[config.mk]
export PLATFORM = ihp-sg13g2
export DESIGN_NAME = dmem_responder
export DESIGN_NICKNAME = d
export VERILOG_FILES = /design/src/rtl/dmem_pkg.sv /design/src/rtl/dmem_array.sv /design/src/rtl/dmem_responder.sv
export SDC_FILE = /design/constraint.sdc
export NUM_CORES = 2
export LEC_CHECK = 0
export BUFFER_PORTS_ARGS = -buffer_cell sg13g2_buf_2
export CAP_MARGIN = 20
export CORE_MARGIN = 24
export CORE_UTILIZATION = 43
export CTS_BUF_LIST = sg13g2_buf_8
export CTS_CLUSTER_SIZE = 7
export DETAILED_ROUTE_END_ITERATION = 16
export PLACE_DENSITY = 0.72
export SLEW_MARGIN = 40
export SYNTH_ARGS = -nofsm -noshare
export SYNTH_HDL_FRONTEND = slang
export SYNTH_HIERARCHICAL = 1
export SYNTH_SLANG_ARGS = --single-unit
export TNS_END_PERCENT = 1
[constraint.sdc]
create_clock -name clk -period 3 [get_ports clk]
set_input_delay 0.6 -clock clk [delete_from_list [all_inputs] [get_ports clk]]
set_output_delay 0.6 -clock clk [all_outputs]
set_load 0.03 [all_outputs]
[src/rtl/dmem_pkg.sv]
// Shared types and constants for the data-memory responder slice.
package dmem_pkg;

  typedef enum logic [1:0] {IDLE, WAIT, RESP} state_t;

  localparam int unsigned WORD_BYTES   = 4;
  localparam logic [31:0] WRCOUNT_ADDR = 32'hFFFFFFFC;
  localparam int unsigned WAIT_W       = 4;

endpackage

[src/rtl/dmem_array.sv]
// Word storage: synchronous write, registered read, single shared address.
module dmem_array #(
  parameter int unsigned ADDR_W = 6
) (
  input  logic              clk,
  input  logic              we,
  input  logic              re,
  input  logic [ADDR_W-1:0] addr,
  input  logic [31:0]       wdata,
  output logic [31:0]       rdata
);

  logic [31:0] mem [0:(1 << ADDR_W) - 1];

  always_ff @(posedge clk) begin
    if (we) mem[addr] <= wdata;
    if (re) rdata <= mem[addr];
  end

endmodule

[src/rtl/dmem_responder.sv]
// Data-memory responder: one request at a time, WAIT_STATES extra cycles, one-cycle ready.
// Optional committed-write counter readable at WRCOUNT_ADDR when DMEM_WRCOUNT_EN is defined.
module dmem_responder
  import dmem_pkg::*;
#(
  parameter int unsigned ADDR_W      = 6,
  parameter int unsigned WAIT_STATES = 1
) (
  input  logic        clk,
  input  logic        reset,
  input  logic        memwrite,
  input  logic        memread,
  input  logic [31:0] dataadr,
  input  logic [31:0] writedata,
  output logic [31:0] readdata,
  output logic        ready,
  output logic        err
);

  localparam logic [WAIT_W-1:0] WS_LOAD =
    (WAIT_STATES == 0) ? '0 : WAIT_W'(WAIT_STATES - 1);

  state_t            state, next;
  logic [WAIT_W-1:0] cnt, cnt_next;
  logic              cap;
  logic              req_err, req_sel;
  logic              wr_q, err_q, sel_q;
  logic [ADDR_W-1:0] idx_q;
  logic [31:0]       wdata_q;
  logic              cur_wr, cur_err;
  logic [ADDR_W-1:0] cur_idx;
  logic [31:0]       cur_wdata;
  logic              enter_resp, we;
  logic [31:0]       rdata, wrcount;

  // Request classification from live inputs (only meaningful at capture).
  always_comb begin
    req_err = (dataadr[1:0] != 2'b00) || (memread && memwrite) ||
              (dataadr[31:ADDR_W+2] != '0);
    req_sel = 1'b0;
`ifdef DMEM_WRCOUNT_EN
    if (dataadr == WRCOUNT_ADDR) begin
      req_sel = memread && !memwrite;
      req_err = !req_sel;
    end
`endif
  end

  always_comb begin
    next     = state;
    cnt_next = cnt;
    cap      = 1'b0;
    case (state)
      IDLE: if (memread || memwrite) begin
        cap = 1'b1;
        if (WAIT_STATES == 0) next = RESP;
        else begin
          next     = WAIT;
          cnt_next = WS_LOAD;
        end
      end
      WAIT: if (cnt == '0) next = RESP;
            else cnt_next = cnt - 1'b1;
      RESP: next = IDLE;
      default: next = IDLE;
    endcase
  end

  // With zero wait states the commit edge is the capture edge, so the
  // request must come straight from the inputs rather than the latches.
  always_comb begin
    cur_wr    = (state == IDLE) ? memwrite  : wr_q;
    cur_err   = (state == IDLE) ? req_err   : err_q;
    cur_idx   = (state == IDLE) ? dataadr[ADDR_W+1:2] : idx_q;
    cur_wdata = (state == IDLE) ? writedata : wdata_q;
  end

  assign enter_resp = (next == RESP) && (state != RESP) && !reset;
  assign we         = enter_resp && cur_wr && !cur_err;

  always_ff @(posedge clk) begin
    if (reset) begin
      state   <= IDLE;
      cnt     <= '0;
      wr_q    <= 1'b0;
      err_q   <= 1'b0;
      sel_q   <= 1'b0;
      idx_q   <= '0;
      wdata_q <= '0;
    end else begin
      state <= next;
      cnt   <= cnt_next;
      if (cap) begin
        wr_q    <= memwrite;
        err_q   <= req_err;
        sel_q   <= req_sel;
        idx_q   <= dataadr[ADDR_W+1:2];
        wdata_q <= writedata;
      end
    end
  end

`ifdef DMEM_WRCOUNT_EN
  always_ff @(posedge clk) begin
    if (reset) wrcount <= '0;
    else if (we && (wrcount != '1)) wrcount <= wrcount + 32'd1;
  end
`else
  assign wrcount = '0;
`endif

  dmem_array #(.ADDR_W(ADDR_W)) u_array (
    .clk   (clk),
    .we    (we),
    .re    (enter_resp),
    .addr  (cur_idx),
    .wdata (cur_wdata),
    .rdata (rdata)
  );

  assign ready    = (state == RESP);
  assign err      = ready && err_q;
  assign readdata = (ready && !err_q) ? (sel_q ? wrcount : rdata) : '0;

endmodule
* Yosys cells after proc, flatten, opt, wreduce, memory -nomap -nowiden *
Memory sizes are Yosys's and may differ from the RTL's. A register that Yosys moved wholly into a read port is not among the register bits.
Cells that the tools add are included.

operators by class
  add/sub/neg operators = 1
  equality and inequality tests = 6
  mux-type cells = 15
  reduce and logical (&&, ||, !) cells = 19

operator list
  kind                                                 count
  two-way mux 32 bit                                   2
  nonzero test 24 bit                                  1
  two-way mux 4 bit                                    2
  one-hot mux 4 bit (2 select lines)                   1
  logical AND 1 bit                                    7
  two-way mux 1 bit                                    6
  two-way mux 6 bit                                    1
  != test 2 bit, second input constant                 3
  equality test 2 bit, second input constant           2
  logical NOT 4 bit                                    1
  two-way mux 2 bit                                    2
  one-hot mux 2 bit (2 select lines)                   1
  nonzero test 2 bit                                   2
  subtractor 4 x 1 -> 4 bit, second input constant     1
  logical NOT 1 bit                                    3
  logical OR 1 bit                                     3
  AND reduction 3 bit                                  1
  equality test 2 x 1 -> 1 bit, second input constant  1
  logical NOT 2 bit                                    1

storage, ports and cells
  register bits after elaboration = 46
  bits in writable memories = 2,048
  bits of input ports = 68
  output and inout bits = 34
  word-level logic and storage cells = 48
  memories = 1

memories
  memory       words  width  read ports  clocked after memory_dff  write ports  line              text
  u_array.mem  64     32     1           1                         1            dmem_array.sv:13  logic [31:0] mem [0:(1 << ADDR_W) - 1];

* Logic depth before layout (Yosys ltp) *
  word-level depth = 10
  mapped depth = 14
  mapped depth without buffers = 9

* Hierarchy *
Netlist, hierarchy kept.

modules (own cells, without submodules)
  module          times used  cells each  area each (µm²)  sequential area each (µm²)
  dmem_array      1           7,069       180,442.1        101,896.7
  dmem_responder  1           304         4,782.7          2,253.5

* Worst setup path after synthesis *
OpenSTA, ideal clock, no wires.

  path type = in2reg
  start = input reset
  end = memory u_array.mem[54][10]
  library setup time = 0.122 ns
  data arrival time = 1.808 ns
  data required time = 2.878 ns
  path slack = 1.069 ns
  cell stages on the path = 11
  path buffers = 5
  cells stage by stage = nor4_1 -> nor2b_1 -> buf_8 -> nor2b_1 -> buf_4 -> nand2_1 -> buf_4 -> nor2_1 -> buf_2 -> buf_8 -> mux2_1

on the way
  longest elaborated chain between the ends = 6

RTL lines
  what                                     line                  text
  start: declaration                       dmem_responder.sv:10  input logic reset,
  logical NOT 1 bit                        dmem_responder.sv:78  assign enter_resp = (next == RESP) && (state != RESP) && !reset;
  logical AND 1 bit                        dmem_responder.sv:78
  logical AND 1 bit (2 in a row)           dmem_responder.sv:79  assign we = enter_resp && cur_wr && !cur_err;
  via we                                   dmem_responder.sv:33  logic enter_resp, we;
  two-way mux 1 bit                        dmem_array.sv:16      if (we) mem[addr] <= wdata;
  two-way mux 1 bit (implied by the code)  dmem_array.sv:16
  end: declaration                         dmem_array.sv:13

The timed path passes the listed nets, and every way through them passes these cells.

* Worst setup path in the final report *
  start = register state[0]
  end = register u_array.rdata[17], read port of u_array.mem

on the way
  elaborated cells between the ends (all ways) = 10
  classes of those cells = eq/ne (3); mux (4); reduce/logical (3)

RTL lines
  what                      line                  text
  start: declaration        dmem_responder.sv:23  state_t state, next;
  start signal: assignment  dmem_responder.sv:91  state <= next;
  logical NOT 2 bit         dmem_responder.sv:74  cur_idx = (state == IDLE) ? dataadr[ADDR_W+1:2] : idx_q;
  two-way mux 6 bit         dmem_responder.sv:74
  via cur_idx[0]            dmem_responder.sv:31  logic [ADDR_W-1:0] cur_idx;
  end: declaration          dmem_array.sv:10      output logic [31:0] rdata

The timed path passes the listed nets, and every way through them passes these cells.
A chain may end at the register's enable or synchronous reset.

==> key figures <==
Min path
  • Worst Hold Class: in2reg
  • Hold Crit Start: reset

Drt
  • WL Metal3: 218,000 um
  • Metal4 routed WL: 22,000 um
  • Via/cell ratio: 6.51
  • Drt wl/cell: 43.6 um
  • Routed vias: 68,600
  • Metal2 Wirelength: 217,000 um
  • Iteration count of the initial detailed-routing pass: 5
  • Final ANT Viol Nets: 0
  • DRT Wirelength: 459,000 um
  • Initial drt markers: 4,700
  • DRC violations left: 0

Setup path
  • Setup crit start kind: register
  • Critical path's most frequent cell: buf_1
  • Crit-path cells: nor2_2 -> mux2_1 -> buf_8 -> buf_1 -> nor2b_1 -> buf_1 -> buf_8 -> buf_1 -> a22oi_1 -> a21o_1 -> a21oi_1 -> nor4_1 -> a22oi_1
  • Crit path launch: state[0]
  • Arr. time, crit path: 3.25 ns
  • Launch point of the worst reg-to-reg path: state[0]
  • Crit-path max FO: 8
  • CP endpoint kind: register
  • Crit path max-delay cell type: nor4_1
  • Max stage delay on crit path: 0.48 ns
  • Worst path required time: 3.40 ns
  • Setup Crit Path Kind: reg2reg

Clock network
  • Clk Latency, worst-skew pair: 0.54 ns
  • # Post-CTS Setup Buffers: 0
  • Cts hold-fix bufs: 0
  • CTS Root Cell: buf_8
  • CTS tree: done
  • Htree depth: 6
  • Total CTS buffers: 385
  • Clock Path Buffers: 4
  • Reg clk slew, reported paths: 0.03 ns
  • # resized after CTS: 0
  • Clk sinks: 2,126

Die
  • Chip Width: 704 um
  • Die Ht: 704 um
  • Tapcell Cnt: 0
  • Boundary Pins: 102
  • CORE AREA: 0.427 mm2
  • Row cnt: 172
  • Initial Utilization: 43.4%
  • Die ar.: 0.496 mm2

Finish
  • Net count, final: 10,600
  • Multi-input gate area: 0.0674 mm2
  • Cell area after layout: 0.212 mm2
  • Fillers: 22,600
  • Area grow syn2layout: 14.5%
  • Register area: 0.104 mm2
  • Layout cell share with drive strength beyond 1: 11.1%
  • N_diodes: 0

Global routing
  • Initial antenna violation count: 6
  • Largest net degree at the start of global routing: 17
  • All-Layer GR Usage: 11.5%
  • Vias in the first global route: 71,500
  • First-pass GRT wire length: 643,000 um
  • Grt total ovfl: 0

Yosys
  • Synth Flop Type: dfrbpq_1
  • Syn Area/Cell: 25.1 um2
  • Number of synthesized register bits: 2,126
  • Register area share after synthesis: 56.2%
  • Netlist Area Pre-Place: 0.185 mm2
  • Warnings, synthesis: 4
  • Cells after Synth: 7,373
  • Synth cell types: 35

Timing
  • Clk_skew: 0.0211 ns
  • Max Freq: 0.350 GHz
  • Slew Limit Fails: 0
  • Fin crit period: 2.85 ns
  • Final setup viols: 0
  • Slew HR: 73.5%
  • Max-fanout violation count: 1
  • Final period util: 95.2%
  • Slew @ Worst Pin: 0.664 ns
  • Setup TNS: 0 ns
  • WHS: 0.244 ns
  • Unrepaired setup endpoints after global routing: no
  • Final WS setup: 0.145 ns
  • Final hold violation count: 0

Placement
  • Setup WS pre-CTS: 0.0211 ns
  • GPL Wtd Cong: 0.514
  • Placed Area: 0.203 mm2
  • Port Buffer Count: 101
  • Post-DP HPWL: 353,000 um

Power
  • Worst IR drop on VDD: 10,500 uV
  • Leakage: 14,800 nW
  • Pwr dens: 309 mW/mm2

Status
  • Violated checks: max-fanout violations
  • Status: complete, but fails checks

Flow run
  • Max cap viols: 0
cell usage after synthesis, types with 50 or more instances:
library cell,n,area share [%]
nor2_1,128,0.50
nand2_1,167,0.65
a21o_1,63,0.43
buf_2,88,0.43
o21ai_1,197,0.96
buf_4,204,1.6
mux2_1,2434,24
a21oi_1,194,0.95
a221oi_1,210,1.6
dfrbpq_1,2126,56
nand3_1,50,0.24
and2_1,90,0.44
buf_8,300,3.8
a22oi_1,385,2.3
buf_1,284,1.1
mux4_1,147,3.0
power by group:
part	switching (W)	internal (W)
Clock	0.00769	0.00984
Sequential	0.000679	0.0407
Combinational	0.00391	0.00273
per-stage QoR:
stage | utilization [%] | std cells | total power (W)
floorplan | - | 9497 | 0.0458
global placement | 47.5 | 10100 | 0.0480
detailed placement | 47.5 | 10100 | 0.0482
CTS | 49.7 | 10500 | 0.0652
global route | 49.7 | 10500 | 0.0669
finish | 49.7 | 10500 | 0.0655
per-layer routing:
metal	vias to the layer above	track usage, %	share of wire (%)
Metal1	33000	-	-
Metal2	33200	25.8	47
Metal3	2296	20.2	48
Metal4	83	0.556	4.8
Metal5	-	0.0824	0.35
final timing paths:
path | end | slack, ns | cells past startpoint
min | wdata_q[20] | 0.24 | 2
max | u_array/rdata[17] | 0.15 | 13
min reg2reg | wdata_q[16] | 0.30 | 2
max reg2reg | u_array/rdata[17] | 0.15 | 13
layout by cell type (no fill, tap or decap), types with 50 or more instances in the layout:
| cell | count |
|---|---|
| a221oi_1 | 210 |
| tiehi | 2126 |
| inv_1 | 50 |
| dfrbpq_1 | 2126 |
| a21o_1 | 63 |
| buf_2 | 456 |
| nor2_1 | 128 |
| buf_4 | 133 |
| nand3_1 | 50 |
| and2_1 | 90 |
| nand2_1 | 167 |
| mux2_1 | 2434 |
| a22oi_1 | 385 |
| a21oi_1 | 194 |
| buf_8 | 550 |
| buf_1 | 786 |
| mux4_1 | 147 |
| o21ai_1 | 197 |
area by class of cell:
cell class	count	share of cell area, %
Timing Repair Buffer	1526	7.25
Inverter	50	0.130
Clock buffer	401	4.46
Tie cell	2126	7.27
Sequential cell	2126	49.1
Multi-Input combinational cell	4309	31.8
Clock inverter	2	0.00513
registers in the layout, indices dropped and copies added, names as in the netlist:
name / flops
cnt: 4
err_q: 1
state: 2
wr_q: 1
u_array/mem: 2048
idx_q: 6
wdata_q: 32
u_array/rdata: 32
kinds of logic after synthesis:
group	after synthesis	synth area share (%)
AOI/OAI and AO/OA	1049	6.25
muxes	2581	26.9
DFF	2126	56.2
and+or+nand+nor	679	3.29
other	2	0.00784
buffers and inverters	936	7.36
worst max-delay path: cells and delay by family (launching register included):
family                 cells  cell delay (ns)
AOI/OAI and AO/OA          4             0.67
DFF                        1             0.21
and+or+nand+nor            3             0.75
buffers and inverters      5             0.71
muxes                      1             0.37
Note: power is estimated with default switching activity, not from simulation.
